==> src/rtl/imm_ext_arbiter.sv <==
// imm_ext_arbiter
// Shared immediate-extension unit. Two requesters (A = decode path, B = branch
// target path) are arbitrated round-robin. The granted immediate is extended
// to 32 bits and held in a one-entry output register until the consumer takes it.
// Optional build macro: IMM_EXT_CONTENTION_CNT_EN enables the saturating
// contention-cycle counter on ContCnt. When undefined, ContCnt is tied to zero.

module imm_ext_arbiter (
    input  logic        CLK,
    input  logic        Reset,
    input  logic        ReqA,
    input  logic [15:0] ImmA,
    input  logic [1:0]  ModeA,
    output logic        GntA,
    input  logic        ReqB,
    input  logic [15:0] ImmB,
    input  logic [1:0]  ModeB,
    output logic        GntB,
    output logic [31:0] DataOut,
    output logic        OutValid,
    output logic        OutId,
    input  logic        OutReady,
    output logic [15:0] ContCnt
);

    // Requester encoding shared by LastGnt and OutId.
    localparam logic SRC_A = 1'b0;
    localparam logic SRC_B = 1'b1;

    logic        lastGnt_r;
    logic [31:0] dataOut_r;
    logic        outValid_r;
    logic        outId_r;

    logic        free_s;
    logic        gntA_s;
    logic        gntB_s;
    logic [15:0] selImm_s;
    logic [1:0]  selMode_s;
    logic [31:0] extData_s;

    // Immediate extension by mode; branch offsets are word-aligned, hence the shift by two.
    function automatic logic [31:0] extendImm(input logic [15:0] imm, input logic [1:0] mode);
        logic [31:0] res;
        case (mode)
            2'b00:   res = {16'h0000, imm};
            2'b01:   res = {{16{imm[15]}}, imm};
            2'b10:   res = {imm, 16'h0000};
            2'b11:   res = {{14{imm[15]}}, imm, 2'b00};
            default: res = 32'h0000_0000;
        endcase
        return res;
    endfunction

    // Arbitration: only when the output slot is free, never during reset; on contention the requester not granted last wins.
    always_comb begin
        free_s = !outValid_r || OutReady;
        gntA_s = 1'b0;
        gntB_s = 1'b0;
        if (!Reset && free_s) begin
            gntA_s = ReqA && (!ReqB || (lastGnt_r == SRC_B));
            gntB_s = ReqB && (!ReqA || (lastGnt_r == SRC_A));
        end else begin
            gntA_s = 1'b0;
            gntB_s = 1'b0;
        end
    end

    // Operand select for the extension datapath, driven by the winning grant.
    always_comb begin
        selImm_s  = ImmA;
        selMode_s = ModeA;
        if (gntB_s) begin
            selImm_s  = ImmB;
            selMode_s = ModeB;
        end else begin
            selImm_s  = ImmA;
            selMode_s = ModeA;
        end
        extData_s = extendImm(selImm_s, selMode_s);
    end

    // One-entry output register and round-robin history; a grant always wins over a plain drain.
    always_ff @(posedge CLK) begin
        if (Reset) begin
            lastGnt_r  <= SRC_B;
            dataOut_r  <= 32'h0000_0000;
            outValid_r <= 1'b0;
            outId_r    <= SRC_A;
        end else if (gntA_s || gntB_s) begin
            lastGnt_r  <= gntB_s ? SRC_B : SRC_A;
            dataOut_r  <= extData_s;
            outValid_r <= 1'b1;
            outId_r    <= gntB_s ? SRC_B : SRC_A;
        end else if (outValid_r && OutReady) begin
            outValid_r <= 1'b0;
        end
    end

`ifdef IMM_EXT_CONTENTION_CNT_EN
    logic [15:0] contCnt_r;

    // Saturating count of cycles in which both requesters are asking at once.
    always_ff @(posedge CLK) begin
        if (Reset) begin
            contCnt_r <= 16'h0000;
        end else if (ReqA && ReqB && (contCnt_r != 16'hFFFF)) begin
            contCnt_r <= contCnt_r + 16'h0001;
        end
    end

    assign ContCnt = contCnt_r;
`else
    assign ContCnt = 16'h0000;
`endif

    assign GntA     = gntA_s;
    assign GntB     = gntB_s;
    assign DataOut  = dataOut_r;
    assign OutValid = outValid_r;
    assign OutId    = outId_r;

endmodule

==> config.mk <==
export PLATFORM = asap7
export DESIGN_NAME = imm_ext_arbiter
export DESIGN_NICKNAME = d
export VERILOG_FILES = /design/src/rtl/imm_ext_arbiter.sv
export SDC_FILE = /design/constraint.sdc
export NUM_CORES = 1
export LEC_CHECK = 0
export BUFFER_PORTS_ARGS = -buffer_cell BUFx3_ASAP7_75t_R
export CAP_MARGIN = 10
export CORE_UTILIZATION = 45
export CORNER = TC
export DETAILED_ROUTE_END_ITERATION = 6
export GPL_TIMING_DRIVEN = 0
export PLACE_DENSITY = 0.73
export SLEW_MARGIN = 20
export SYNTH_ARGS = -nofsm -noshare
export SYNTH_HDL_FRONTEND = slang
export SYNTH_SLANG_ARGS = --single-unit
export TNS_END_PERCENT = 1
==> constraint.sdc <==
# times in ps, capacitances in fF
create_clock -name CLK -period 365 [get_ports CLK]
set_input_delay 73 -clock CLK [delete_from_list [all_inputs] [get_ports CLK]]
set_output_delay 73 -clock CLK [all_outputs]
set_load 2 [all_outputs]
==> asap7_excerpts/config.mk <==
# From asap7/config.mk (excerpt)
# A value set with ?= is a default, which the design's own settings replace.
export DONT_USE_CELLS          = *x1p*_ASAP7* *xp*_ASAP7*
export DONT_USE_CELLS          += SDF* ICG*
export MIN_ROUTING_LAYER       ?= M2
export MIN_CLK_ROUTING_LAYER   ?= M4
export MAX_ROUTING_LAYER       ?= M7
==> asap7_excerpts/tech.lef <==
# From asap7/lef/asap7_tech_1x_201209.lef (excerpt)
LAYER M2
  TYPE ROUTING ;
  DIRECTION HORIZONTAL ;
  WIDTH 0.018 ;
  PITCH 0.045 0.036 ;
END M2
LAYER M3
  TYPE ROUTING ;
  DIRECTION VERTICAL ;
  PITCH 0.036 ;
  WIDTH 0.018 ;
END M3
LAYER M4
  TYPE ROUTING ;
  DIRECTION HORIZONTAL ;
  PITCH 0.048 ;
  WIDTH 0.024 ;
END M4
LAYER M5
  TYPE ROUTING ;
  DIRECTION VERTICAL ;
  PITCH 0.048 ;
  WIDTH 0.024 ;
END M5
LAYER M6
  TYPE ROUTING ;
  DIRECTION HORIZONTAL ;
  PITCH 0.064 ;
  WIDTH 0.032 ;
END M6
LAYER M7
  TYPE ROUTING ;
  DIRECTION VERTICAL ;
  PITCH 0.064 ;
  WIDTH 0.032 ;
  TYPE ROUTING ;
  DIRECTION VERTICAL ;
END M7
# From asap7/lef/asap7sc7p5t_28_R_1x_220121a.lef (excerpt)
SITE asap7sc7p5t
  CLASS CORE ;
  SIZE 0.054 BY 0.270 ;
END asap7sc7p5t
==> asap7_excerpts/setRC.tcl <==
# From asap7/setRC.tcl (excerpt)
# kohm/um and fF/um, for estimates until the routed wires are extracted.
set_layer_rc -layer M2 -resistance 4.62311E-02 -capacitance 1.84542E-01
set_layer_rc -layer M3 -resistance 3.63251E-02 -capacitance 1.53955E-01
set_layer_rc -layer M4 -resistance 2.03083E-02 -capacitance 1.89434E-01
set_layer_rc -layer M5 -resistance 1.93005E-02 -capacitance 1.71593E-01
set_layer_rc -layer M6 -resistance 1.18619E-02 -capacitance 1.76146E-01
set_layer_rc -layer M7 -resistance 1.25311E-02 -capacitance 1.47030E-01
set_wire_rc -signal -resistance 3.23151E-02 -capacitance 1.73323E-01
set_wire_rc -clock -resistance 5.13971E-02 -capacitance 1.44549E-01
==> asap7_excerpts/cells.lib <==
/* Parts of the Liberty data used for synthesis and timing (excerpt, values as in the source).
   Cells: for some kinds of gate, the type with the most total area after synthesis of the first
   run. Some cells of the worst setup path after layout of the first run are included. Some of that
   path's arcs have their delay table, with only the index points near the path's slews and loads.
   Further tables are examples, with their first few index points only. Units and nominal
   conditions, the same in each file, are given once. Other cells, attributes and tables are
   omitted. */
/* asap7/lib/NLDM/asap7sc7p5t_AO_RVT_TT_nldm_211120.lib.gz */
library (asap7sc7p5t_AO_RVT_TT_nldm_211120) {
  delay_model : table_lookup;
  capacitive_load_unit (1,ff);
  leakage_power_unit : "1pW";
  time_unit : "1ps";
  voltage_unit : "1V";
  input_threshold_pct_fall : 50;
  input_threshold_pct_rise : 50;
  nom_temperature : 25;
  nom_voltage : 0.7;
  output_threshold_pct_fall : 50;
  output_threshold_pct_rise : 50;
  slew_lower_threshold_pct_fall : 10;
  slew_lower_threshold_pct_rise : 10;
  slew_upper_threshold_pct_fall : 90;
  slew_upper_threshold_pct_rise : 90;
  operating_conditions (PVT_0P7V_25C) {
    process : 1;
    temperature : 25;
    voltage : 0.7;
  }
  power_lut_template (power_template_7x7_x1) {
    variable_1 : input_transition_time;
    variable_2 : total_output_net_capacitance;
  }
  cell (AOI221x1_ASAP7_75t_R) {
    area : 0.20412;
    leakage_power () {
      value : 109.734;
    }
    pin (Y) {
      direction : output;
      function : "(!A1 * !B1 * !C) + (!A1 * !B2 * !C) + (!A2 * !B1 * !C) + (!A2 * !B2 * !C)";
      internal_power () {
        related_pin : "C";
        when : "(!A1 * !A2 * !B1 * !B2)";
        rise_power (power_template_7x7_x1) {
          index_1 ("5, 10, 20");
          index_2 ("0.72, 1.44, 2.88");
          values ( \
            "0.208622, 0.211738, 0.212668", \
            "0.204105, 0.205653, 0.20675", \
            "0.200586, 0.202993, 0.206122" \
          );
        }
      }
    }
    pin (A1) {
      direction : input;
      capacitance : 0.882277;
    }
    pin (A2) {
      direction : input;
      capacitance : 0.835462;
    }
    pin (B1) {
      direction : input;
      capacitance : 0.88196;
    }
    pin (B2) {
      direction : input;
      capacitance : 0.841105;
    }
    pin (C) {
      direction : input;
      capacitance : 0.869254;
    }
  }
}
/* asap7/lib/NLDM/asap7sc7p5t_INVBUF_RVT_TT_nldm_220122.lib.gz */
library (asap7sc7p5t_INVBUF_RVT_TT_nldm_211120) {
  lu_table_template (delay_template_7x7_x1) {
    variable_1 : input_net_transition;
    variable_2 : total_output_net_capacitance;
  }
  cell (BUFx2_ASAP7_75t_R) {
    area : 0.0729;
    leakage_power () {
      value : 136.426;
    }
    pin (Y) {
      direction : output;
      function : "A";
      timing () {
        related_pin : "A";
        timing_sense : positive_unate;
        timing_type : combinational;
        cell_rise (delay_template_7x7_x1) {
          index_1 ("20, 40");
          index_2 ("5.76, 11.52");
          values ( \
            "31.5351, 43.0399", \
            "37.1229, 48.6769" \
          );
        }
      }
    }
    pin (A) {
      direction : input;
      capacitance : 0.534279;
    }
  }
  cell (BUFx3_ASAP7_75t_R) {
    area : 0.08748;
    pin (Y) {
      direction : output;
      function : "A";
      timing () {
        related_pin : "A";
        timing_sense : positive_unate;
        timing_type : combinational;
        cell_rise (delay_template_7x7_x1) {
          index_1 ("10, 20");
          index_2 ("1.44, 2.88, 5.76");
          values ( \
            "17.108, 19.5031, 23.7218", \
            "20.3993, 22.7706, 26.961" \
          );
        }
      }
    }
    pin (A) {
      direction : input;
      capacitance : 0.62959;
    }
  }
  cell (INVx1_ASAP7_75t_R) {
    area : 0.04374;
    leakage_power () {
      value : 51.1588;
    }
    pin (Y) {
      direction : output;
      function : "!A";
    }
    pin (A) {
      direction : input;
      capacitance : 0.619928;
    }
  }
}
/* asap7/lib/NLDM/asap7sc7p5t_OA_RVT_TT_nldm_211120.lib.gz */
library (asap7sc7p5t_OA_RVT_TT_nldm_211120) {
  lu_table_template (delay_template_7x7_x1) {
    variable_1 : input_net_transition;
    variable_2 : total_output_net_capacitance;
  }
  cell (OA31x2_ASAP7_75t_R) {
    area : 0.2187;
    leakage_power () {
      value : 191.122;
    }
    pin (Y) {
      direction : output;
      function : "(A1 * B1) + (A2 * B1) + (A3 * B1)";
    }
    pin (A1) {
      direction : input;
      capacitance : 0.881756;
    }
    pin (A2) {
      direction : input;
      capacitance : 0.886317;
    }
    pin (A3) {
      direction : input;
      capacitance : 1.06364;
    }
    pin (B1) {
      direction : input;
      capacitance : 0.5018;
    }
  }
  cell (OAI21x1_ASAP7_75t_R) {
    area : 0.11664;
    pin (Y) {
      direction : output;
      function : "(!A1 * !A2) + (!B)";
      timing () {
        related_pin : "A1";
        timing_sense : negative_unate;
        timing_type : combinational;
        cell_rise (delay_template_7x7_x1) {
          index_1 ("20, 40");
          index_2 ("0.72, 1.44, 2.88");
          values ( \
            "14.9952, 18.023, 23.7343", \
            "19.4931, 23.4895, 30.292" \
          );
        }
      }
    }
    pin (A1) {
      direction : input;
      capacitance : 1.1124;
    }
    pin (A2) {
      direction : input;
      capacitance : 0.952497;
    }
    pin (B) {
      direction : input;
      capacitance : 1.25069;
    }
  }
}
/* asap7/lib/NLDM/asap7sc7p5t_SEQ_RVT_TT_nldm_220123.lib */
library (asap7sc7p5t_SEQ_RVT_TT_nldm_220123) {
  lu_table_template (delay_template_7x7) {
    variable_1 : input_net_transition;
    variable_2 : total_output_net_capacitance;
  }
  power_lut_template (passive_power_template_7x1) {
    variable_1 : input_transition_time;
  }
  cell (DFFHQNx1_ASAP7_75t_R) {
    area : 0.2916;
    leakage_power () {
      value : 229.737;
    }
    pin (QN) {
      direction : output;
      function : "IQN";
      timing () {
        related_pin : "CLK";
        timing_sense : non_unate;
        timing_type : rising_edge;
        cell_fall (delay_template_7x7) {
          index_1 ("20, 40");
          index_2 ("0.72, 1.44, 2.88");
          values ( \
            "50.4067, 55.6394, 63.9543", \
            "56.0443, 61.2689, 69.5821" \
          );
        }
      }
    }
    pin (CLK) {
      direction : input;
      capacitance : 0.474736;
      internal_power () {
        when : "(!D * !QN)";
        fall_power (passive_power_template_7x1) {
          index_1 ("5, 10, 20");
          values ( \
            "0.573837, 0.570405, 0.564506" \
          );
        }
      }
    }
    pin (D) {
      direction : input;
      capacitance : 0.558822;
    }
    ff (IQN,IQNN) {
      clocked_on : "CLK";
      next_state : "!D";
    }
  }
}
/* asap7/lib/NLDM/asap7sc7p5t_SIMPLE_RVT_TT_nldm_211120.lib.gz */
library (asap7sc7p5t_SIMPLE_RVT_TT_nldm_211120) {
  lu_table_template (delay_template_7x7_x1) {
    variable_1 : input_net_transition;
    variable_2 : total_output_net_capacitance;
  }
  cell (AND3x1_ASAP7_75t_R) {
    area : 0.08748;
    pin (Y) {
      direction : output;
      function : "(A * B * C)";
      timing () {
        related_pin : "B";
        timing_sense : positive_unate;
        timing_type : combinational;
        cell_rise (delay_template_7x7_x1) {
          index_1 ("20, 40, 80");
          index_2 ("0.72, 1.44, 2.88");
          values ( \
            "26.3619, 30.0796, 36.5231", \
            "30.2558, 34.1009, 40.6426", \
            "36.0929, 39.9638, 46.6283" \
          );
        }
      }
    }
    pin (A) {
      direction : input;
      capacitance : 0.589755;
    }
    pin (B) {
      direction : input;
      capacitance : 0.553015;
    }
    pin (C) {
      direction : input;
      capacitance : 0.55229;
    }
  }
}
==> Cells and area after synthesis of the first run, for the excerpt's cell types <==
{ "synth_cell_usage": {"columns": ["lib_cell", "count", "total_area_um2"], "rows": [
  ["DFFHQNx1", 35, 10.206],
  ["AOI221x1", 16, 3.266],
  ["BUFx2", 37, 2.697],
  ["INVx1", 60, 2.624],
  ["OA31x2", 12, 2.624],
  ["OAI21x1", 15, 1.750],
  ["AND3x1", 17, 1.487],
  ["BUFx3", 4, 0.350],
  ["types not in the excerpt (25)", 136, 14.988],
  ["total", 332, 39.993]
]} }

==> Worst setup path after layout of the first run, arc by arc <==
With extracted wires. A load is pins plus wire; the timer also models wire resistance, so a delay can differ from the table's value at that load.
{ "layout_path_start": {"path_type": "register to output", "launch_clock_arrival_ps": 54.0} }
{ "layout_arcs": {"columns": ["lib_cell", "arc", "edge_in_out", "input_wire_delay_ps", "input_transition_ps", "fanout", "load_fF", "arc_delay_ps"], "rows": [
  ["DFFHQNx1", "CLK -> QN", "rise -> fall", 0.0, 36.6, 3, 2.56, 66.6],
  ["OAI21x1", "A1 -> Y", "fall -> rise", 0.3, 33.4, 3, 1.83, 23.4],
  ["BUFx2", "A -> Y", "rise -> rise", 0.1, 28.1, 10, 7.22, 36.4],
  ["BUFx2", "A -> Y", "rise -> rise", 0.8, 36.8, 10, 11.08, 45.8],
  ["AND3x1", "B -> Y", "rise -> rise", 0.6, 55.6, 1, 0.87, 33.3],
  ["BUFx3", "A -> Y", "rise -> rise", 0.1, 14.9, 1, 2.18, 19.9]
]} }
{ "layout_capture": {"arrival_ps": 281.5, "required_ps": 292.0, "slack_ps": 10.5} }

==> results of run 1 <==
[registers in the layout (all words and copies together) (netlist names)]
register and count:
OutId 1, lastGnt_r 1, DataOut 32, OutValid 1
[synthesized netlist by cell type, drive strengths merged]
master and count:
AND2 16, AND3 17, AND4 2, AND5 1, AO21 9, AO22 15
AO221 2, AO32 1, AOI21 1, AOI211 2, AOI22 13, AOI221 16
BUF 45, DFFHQN 35, INV 60, NAND2 5, NOR2 2, OA21 21
OA211 18, OA31 12, OAI21 15, OR2 2, OR3 17, OR4 4
TIELO 1
[final cells by class]
cell class	instances	area [um^2]
Tap cell	68	1.98
Fill cell	495	35.5
Tie cell	16	0.700
Inverter	60	2.62
Clock buffer	8	1.44
Timing Repair Buffer	76	6.65
Multi-Input combinational cell	191	23.5
Buffer	45	3.69
Sequential cell	35	10.2
[power by group]
group	total (mW)	switching, mW	internal, mW
Combinational	0.109	0.0578	0.0515
Sequential	0.129	0.00458	0.124
Clock	0.124	0.0450	0.0795
Total	0.362	0.107	0.255
[final timing paths]
| path | start | end | slack, ps | depth (start not counted) |
|---|---|---|---|---|
| worst min-delay path | OutReady | OutValid$_SDFFE_PP0P_ | 42 | 3 |
| worst max register to register | OutValid$_SDFFE_PP0P_ | DataOut[11]$_SDFFE_PP0P_ | 71 | 7 |
| worst min register to register | DataOut[16]$_SDFFE_PP0P_ | DataOut[16]$_SDFFE_PP0P_ | 60 | 1 |
| worst max-delay path | lastGnt_r$_SDFFE_PP1P_ | GntA | 11 | 5 |
[critical path, cell delays in order, from the launching register on]
cell and delay, ps:
DFFHQNx1 67, OAI21x1 23, BUFx2 36, BUFx2 46, AND3x1 33, BUFx3 20
[logic make-up (layout without fill, tap and decap cells)]
logic type / Yosys count / in the layout / synth area share
other: 1 / 16 / 0.00109
DFF: 35 / 35 / 0.255
and+or+nand+nor: 66 / 66 / 0.151
AOI/OAI and AO/OA: 125 / 125 / 0.435
buffers and inverters: 105 / 189 / 0.158
[per-layer routing]
| metal | vias up | wire (um) |
|---|---|---|
| M2 | 1799 | 395 |
| M5 | 0 | 39 |
| M1 | 1341 | - |
| M6 | 0 | 0 |
| M4 | 52 | 101 |
| M7 | - | 0 |
| M3 | 265 | 472 |
[per-stage QoR]
stage | total power, mW | area, um^2
after CTS | 0.363 | 50.7
after global placement | 0.242 | 49.3
final | 0.362 | 50.8
after floorplan | 0.207 | 40.6
after global routing | 0.371 | 50.8
after detailed placement | 0.242 | 49.3
==> summary.md, run 1 <==
| Metric | Value |
|---|---|
| Worst-Margin Slew | `78.1 ps` |
| Most frequent cells in the layout | `BUFx3 (80), INVx1 (60), BUFx2 (42)` |
| Clock Path Buffers | `2` |
| WL final | `1.01 mm` |
| Pre-antenna DRT Iters | `4` |
| Place WS | `43.2 ps` |
| Worst Hold Slack | `approximately 42 ps` |
| Layout cell share with drive strength beyond 1 | `0.469` |
| Hold buffer count at CTS | `0` |
| Cell leakage power | `between 40 and 50 nW` |
| Synthesized area | `40.0 um^2` |
| Cell variety after synth | `33` |
| Input/output buffers | `76` |
| Worst min-delay path class | `in2reg` |
| Final RePlAce weighted congestion | `~0.55` |
| Yosys top cell area share | `0.255` |
| Peak supply drop | `between 0.002 and 0.0025 V` |
| Status | `finished clean` |
| First DRT Iteration DRCs | `between 50 and 60` |
| Flops & latches, synth | `35` |
| Vias in the first global route | `3252` |
| Nets | `around 470` |
| Latest clock arrival within the worst-skew pair | `56 ps` |
| Clock skew | `roughly 6 ps` |
| Clk root buf | `BUFx2` |
| Initial Util | `0.464` |
| Htree depth | `2` |
| CP Capture Type | `primary output` |
| Startpoint Class | `register` |
| Final core occ | `0.589` |
| Via/cell ratio | `6.93` |
| M3 Track Usage GR | `0.183` |
| Dpl cells | `491` |
| Die width | `about 11 um` |
| RSZ-0062 raised after global routing | `false` |
| Global route overflow | `0` |
| Relative slew slack | `0.756` |
| GRT Total Usage | `0.0933` |
| Post-route insts no fill | `roughly 500` |
| Core ar. | `86.3 um^2` |
| Vias | `roughly 3500` |
| Wirelength per Cell | `2.02 um` |
| Fin. max-slew vios | `0` |
| Final worst setup slack | `about 11 ps` |
| Remaining DRCs | `0` |
| Io pins | `93` |
| Row count | `34` |
| Arr. time, crit path | `281 ps` |
| MaxCap Viol Count | `0` |
| GRT busiest layer | `M2` |
| P&R area growth vs syn | `27.0%` |
| Post-route ant nets | `0` |
| Final Hold Fails | `0` |
| Sequential area share after synthesis | `0.255` |
| Period utilisation layout | `0.971` |
| Number of CTS-inserted buffers | `5` |
| CP Max Fanout | `10` |
| Syn_area_per_cell | `0.120 um^2` |
| Number of diodes | `0` |
| CTS Sinks | `35` |
| Resized Gates After CTS | `0` |
| Most common cell after layout, fill and taps aside | `BUFx3` |
| Worst endpoint required time | `roughly 290 ps` |
| Die Ht | `roughly 11 um` |
| Crit Path Category | `reg2out` |
| Dpl hpwl | `~800 um` |
| Pin count of the biggest net entering global routing | `13` |
| Final setup viols | `0` |
| Setup_tns | `0 ps` |
| Tmin final | `approximately 350 ps` |
| Area of the die | `131 um^2` |
| YS warnings | `1` |
| Synth area leader | `DFFHQNx1` |
| Mapped Cells | `332` |
| Reg clk slew, reported paths | `roughly 40 ps` |
| M2 layer usage reported by global route | `0.217` |
| M4 GRT Util | `0.0292` |
| Achievable frequency | `approximately 2800 MHz` |
| Pwr dens | `a little over 7000 mW/mm^2` |
| CTS tree | `built` |
| Synth area leaders | `DFFHQNx1 (26%), AOI221x1 (8.2%), BUFx2 (6.7%)` |
| Post-CTS setup buffer count | `0` |
| Global-route wire length before repair | `1.59 mm` |
(Power assumes the default switching activity.)
==> run 2: changes to the inputs <==
--- a/config.mk
+++ b/config.mk
@@ -7,11 +7,12 @@
 export LEC_CHECK = 0
 export BUFFER_PORTS_ARGS = -buffer_cell BUFx3_ASAP7_75t_R
 export CAP_MARGIN = 10
-export CORE_UTILIZATION = 45
+export CORE_UTILIZATION = 53
 export CORNER = TC
 export DETAILED_ROUTE_END_ITERATION = 6
 export GPL_TIMING_DRIVEN = 0
-export PLACE_DENSITY = 0.73
+export MAX_ROUTING_LAYER = M5
+export PLACE_DENSITY = 0.83
 export SLEW_MARGIN = 20
 export SYNTH_ARGS = -nofsm -noshare
 export SYNTH_HDL_FRONTEND = slang
==> run 2 against run 1 <==
Wire length shrank 2.0%. Cell area shrank 1.6%. Critical path depth is the same. Global-route usage grew 4.7 points. Total power shrank 14%. Sequential power is essentially flat. Worst hold slack gained 1.9 ps. Sequential cell count is the same. Critical path type unchanged. Critical endpoint unchanged. Largest cell class unchanged.
==> summary.md, run 2 (same netlist as run 1, synthesis figures left out) <==
| Metric | Value |
|---|---|
| Vias | `approximately 3500` |
| Final Hold Fails | `0` |
| Layout cell share with drive strength beyond 1 | `0.470` |
| Die width | `between 10 and 15 um` |
| Dpl cells | `485` |
| MaxCap Viol Count | `0` |
| Peak supply drop | `0.00159 V` |
| Worst endpoint required time | `292 ps` |
| Hold buffer count at CTS | `0` |
| Relative slew slack | `0.743` |
| CTS Sinks | `35` |
| Pre-antenna DRT Iters | `4` |
| Post-route ant nets | `0` |
| Nets | `472` |
| P&R area growth vs syn | `25.0%` |
| Number of diodes | `0` |
| Period utilisation layout | `0.971` |
| Latest clock arrival within the worst-skew pair | `roughly 55 ps` |
| Crit Path Category | `reg2out` |
| Initial Util | `0.553` |
| Pwr dens | `roughly 6200 mW/mm^2` |
| GRT Total Usage | `0.140` |
| CP Max Fanout | `10` |
| CP Capture Type | `primary output` |
| Final RePlAce weighted congestion | `about 0.64` |
| Status | `finished clean` |
| Htree depth | `2` |
| Number of CTS-inserted buffers | `5` |
| Row count | `31` |
| Via/cell ratio | `between 6 and 7` |
| Pin count of the biggest net entering global routing | `13` |
| Tmin final | `~350 ps` |
| Dpl hpwl | `782 um` |
| Final instance area | `about 50 um^2` |
| Remaining DRCs | `0` |
| Fin. max-slew vios | `0` |
| Area post-placement | `a little under 50 um^2` |
| Worst-Margin Slew | `approximately 82 ps` |
| Io pins | `93` |
| Worst min-delay path class | `in2reg` |
| Clk root buf | `BUFx2` |
| Startpoint Class | `register` |
| Global-route wire length before repair | `around 1.6 mm` |
| Achievable frequency | `between 2000 and 3000 MHz` |
| Clock Path Buffers | `2` |
| Final setup viols | `0` |
| Max reg flops | `32` |
| Wirelength per Cell | `roughly 2 um` |
| Post-route insts no fill | `494` |
| Die Ht | `about 11 um` |
| RSZ-0062 raised after global routing | `false` |
| Arr. time, crit path | `282 ps` |
| Area of the die | `roughly 110 um^2` |
| Most common cell after layout, fill and taps aside | `BUFx3` |
| First DRT Iteration DRCs | `slightly above 50` |
| Worst Hold Slack | `about 44 ps` |
| Input/output buffers | `76` |
| Cell leakage power | `44.4 nW` |
| Setup_tns | `0 ps` |
| Vias in the first global route | `3264` |
| Reg clk slew, reported paths | `37 ps` |
| Core ar. | `between 70 and 80 um^2` |
| WL final | `about 990 um` |
| CTS tree | `built` |
| Clock skew | `4.89 ps` |
| Most frequent cells in the layout | `BUFx3 (81), INVx1 (60), BUFx2 (42)` |
| Global route overflow | `0` |
run 2: where the power goes:
group	internal [mW]	switching (mW)
sequential	0.124	0.00466
combinational	0.0518	0.0580
clock	0.0283	0.0434
run 2: repair_timing:
action	in CTS	in global routing
setup buffers	0	1
gates resized for setup	0	1
setup endpoints to repair	0	1
run 2: per-stage QoR:
step,setup slack [ps],util,total power [mW]
after floorplan,85.0,-,0.207
after global placement,44.5,0.679,0.241
after detailed placement,44.1,0.679,0.242
after CTS,4.54,0.689,0.309
after global routing,2.09,0.691,0.319
final,10.4,0.691,0.310
run 2: layer usage:
layer / vias up / track usage / wire length, um
M4: 55 / 0.0281 / 126
M1: 1343 / - / -
M6: 0 / - / 0
M3: 294 / 0.213 / 469
M2: 1758 / 0.254 / 359
M7: - / - / 0
M5: 0 / 0.0270 / 33
run 2: final cells by class:
| class | count | area (um^2) |
|---|---|---|
| fillers | 423 | 22.3 |
| clock buffers | 6 | 0.569 |
| well taps | 62 | 1.81 |
| plain buffers | 45 | 3.69 |
| clock inverters | 2 | 0.175 |
| repair buffers | 77 | 6.74 |
| multi-input cells | 191 | 23.5 |
| tie cells | 16 | 0.700 |
| inverters | 60 | 2.62 |
| flip-flops and latches | 35 | 10.2 |
run 2: final timing paths:
check             cells after the start  slack [ps]                        to                      from
setup / recovery                      5          10                      GntA    lastGnt_r$_SDFFE_PP1P_
hold / removal                        3          44     OutValid$_SDFFE_PP0P_                  OutReady
setup reg to reg                      7          71   DataOut[5]$_SDFFE_PP0P_     OutValid$_SDFFE_PP0P_
hold reg to reg                       1          60  DataOut[18]$_SDFFE_PP0P_  DataOut[18]$_SDFFE_PP0P_
run 2: worst max-delay path: stages, from the launching register on:
cell and delay, ps:
DFFHQNx1 67, OAI21x1 23, BUFx2 36, BUFx2 46, AND3x1 33, BUFx3 20
==> run 3: changes to the inputs <==
--- a/config.mk
+++ b/config.mk
@@ -12,7 +12,8 @@
 export DETAILED_ROUTE_END_ITERATION = 6
 export GPL_TIMING_DRIVEN = 0
 export MAX_ROUTING_LAYER = M5
-export PLACE_DENSITY = 0.83
+export PLACE_DENSITY = 0.82
+export SKIP_LAST_GASP = 1
 export SLEW_MARGIN = 20
 export SYNTH_ARGS = -nofsm -noshare
 export SYNTH_HDL_FRONTEND = slang
==> run 3 against run 2 <==
Clock skew fell by 0.21 ps. Sequential cell count stayed put. First-iteration DRC count up 33%. Non-clock buffer count is 1 lower. Via count increased by 2.8%. Clock-buffer cell count is the same. Setup slack improved by 0.33 ps. Worst hold slack improved by 0.59 ps. Die area unchanged. Highest routed layer unchanged. Largest cell class unchanged.
==> summary.md, run 3 (same netlist as run 1, synthesis figures left out) <==
| Metric | Value |
|---|---|
| Die Ht | `10.7 um` |
| Global-route wire length before repair | `~1.5 mm` |
| WL final | `roughly 990 um` |
| Nets | `~470` |
| P&R area growth vs syn | `24.8%` |
| Number of diodes | `0` |
| Crit Path Category | `reg2out` |
| Final setup viols | `0` |
| Number of CTS-inserted buffers | `5` |
| Area of the die | `between 100 and 150 um^2` |
| Vias | `around 3500` |
| Io pins | `93` |
| Setup_tns | `0 ps` |
| Most common cell after layout, fill and taps aside | `BUFx3` |
| Reg2reg end | `DataOut[5]$_SDFFE_PP0P_` |
| Reg clk slew, reported paths | `37 ps` |
| Tmin final | `around 350 ps` |
| Final Hold Fails | `0` |
| First DRT Iteration DRCs | `68` |
| Post-route ant nets | `0` |
| Period utilisation layout | `0.971` |
| Via/cell ratio | `7.19` |
| CP Max Fanout | `10` |
| Input/output buffers | `between 70 and 80` |
| Pre-antenna DRT Iters | `4` |
| Peak supply drop | `0.00189 V` |
| Latest clock arrival within the worst-skew pair | `roughly 54 ps` |
| Pin count of the biggest net entering global routing | `13` |
| CTS tree | `built` |
| Worst-Margin Slew | `just over 80 ps` |
| CP Capture Type | `primary output` |
| CP endpoint | `GntA` |
| MaxCap Viol Count | `0` |
| Remaining DRCs | `0` |
| Final RePlAce weighted congestion | `between 0.6 and 0.7` |
| Core ar. | `about 72 um^2` |
| RSZ-0062 raised after global routing | `false` |
| Dpl hpwl | `about 800 um` |
| Fin. max-slew vios | `0` |
| Wirelength per Cell | `2.01 um` |
| Clock skew | `around 4.7 ps` |
| Total power | `0.309 mW` |
| Layout cell share with drive strength beyond 1 | `0.469` |
| Clk root buf | `BUFx2` |
| Htree depth | `2` |
| Initial Util | `0.553` |
| Row count | `31` |
| Worst endpoint required time | `292 ps` |
| Max reg flops | `32` |
| Cell leakage power | `44.3 nW` |
| Setup crit start | `lastGnt_r$_SDFFE_PP1P_` |
| Hold_sp | `OutReady` |
| Achievable frequency | `2820 MHz` |
| Reg2Reg Setup Slack | `69 ps` |
| Worst r2r src | `OutValid$_SDFFE_PP0P_` |
| Global route overflow | `0` |
| Pwr dens | `6200 mW/mm^2` |
| Worst min-delay path class | `in2reg` |
| Die width | `about 11 um` |
| Worst Reg-to-Reg Cells | `7` |
| Status | `finished clean` |
| Arr. time, crit path | `roughly 280 ps` |
| Startpoint Class | `register` |
| Most frequent cells in the layout | `BUFx3 (80), INVx1 (60), BUFx2 (42)` |
| Vias in the first global route | `between 3000 and 4000` |
| CTS Sinks | `35` |
| Relative slew slack | `0.747` |
| Clock Path Buffers | `2` |
| GRT Total Usage | `0.138` |
| Post-CTS setup buffer count | `0` |
run 3: changes by cell type in the layout (fill, tap and decap cells not counted), sizes merged:
cell and change:
BUF -1
run 3: area by class of cell:
| class | instances | area [um^2] |
|---|---|---|
| multi-input cells | 191 | 23.5 |
| flip-flops and latches | 35 | 10.2 |
| repair buffers | 76 | 6.65 |
| inverters | 60 | 2.62 |
| fillers | 438 | 22.4 |
| clock buffers | 6 | 0.569 |
| well taps | 62 | 1.81 |
| tie cells | 16 | 0.700 |
| clock inverters | 2 | 0.175 |
| plain buffers | 45 | 3.69 |
run 3: worst max-delay path, cell delays in order, from the launching register on:
cell	delay, ps
DFFHQNx1	67
OAI21x1	23
BUFx2	36
BUFx2	46
AND3x1	33
BUFx3	20
run 3: timing repair:
action / CTS / global route
endpoints found under the setup margin: 0 / 1
gates resized for setup: 0 / 1
hold buffers: 0 / 0
run 3: worst min path at each step:
stage                                    end  slack [ps]  depth (start not counted)
floorplan           DataOut[12]$_SDFFE_PP0P_          59                          1
global placement    DataOut[18]$_SDFFE_PP0P_          61                          1
detailed placement  DataOut[22]$_SDFFE_PP0P_          61                          1
CTS                    OutValid$_SDFFE_PP0P_          42                          3
global route           OutValid$_SDFFE_PP0P_          43                          3
finish                 OutValid$_SDFFE_PP0P_          45                          3
run 3: power by group:
| group | total [mW] | internal [mW] | switching [mW] |
|---|---|---|---|
| logic | 0.110 | 0.0515 | 0.0581 |
| clock network | 0.0710 | 0.0283 | 0.0427 |
| registers | 0.129 | 0.124 | 0.00455 |
| total | 0.309 | 0.204 | 0.105 |
run 3: per-stage QoR:
| step | util | hold WS, ps | area (um^2) | instances | setup slack, ps |
|---|---|---|---|---|---|
| 4_1_cts | 0.689 | 42.1 | 49.8 | 493 | 4.64 |
| 3_3_place_gp | 0.679 | 61.4 | 49.1 | 485 | 43.9 |
| 5_1_grt | 0.690 | 43.1 | 49.9 | 493 | 0.705 |
| 3_5_place_dp | 0.679 | 60.7 | 49.1 | 485 | 44.3 |
| 6_report | 0.690 | 45.0 | 49.9 | 493 | 10.8 |
| 2_1_floorplan | - | 58.7 | 40.6 | 347 | 85.0 |
run 3: metal layers:
| metal | vias to the layer above | GRT usage | share of wire | wire, um |
|---|---|---|---|---|
| M7 | - | - | 0 | 0 |
| M6 | 0 | - | 0 | 0 |
| M5 | 0 | 0.0203 | 0.028 | 28 |
| M4 | 50 | 0.0303 | 0.12 | 117 |
| M3 | 310 | 0.217 | 0.48 | 473 |
| M2 | 1846 | 0.244 | 0.38 | 372 |
| M1 | 1341 | - | - | - |
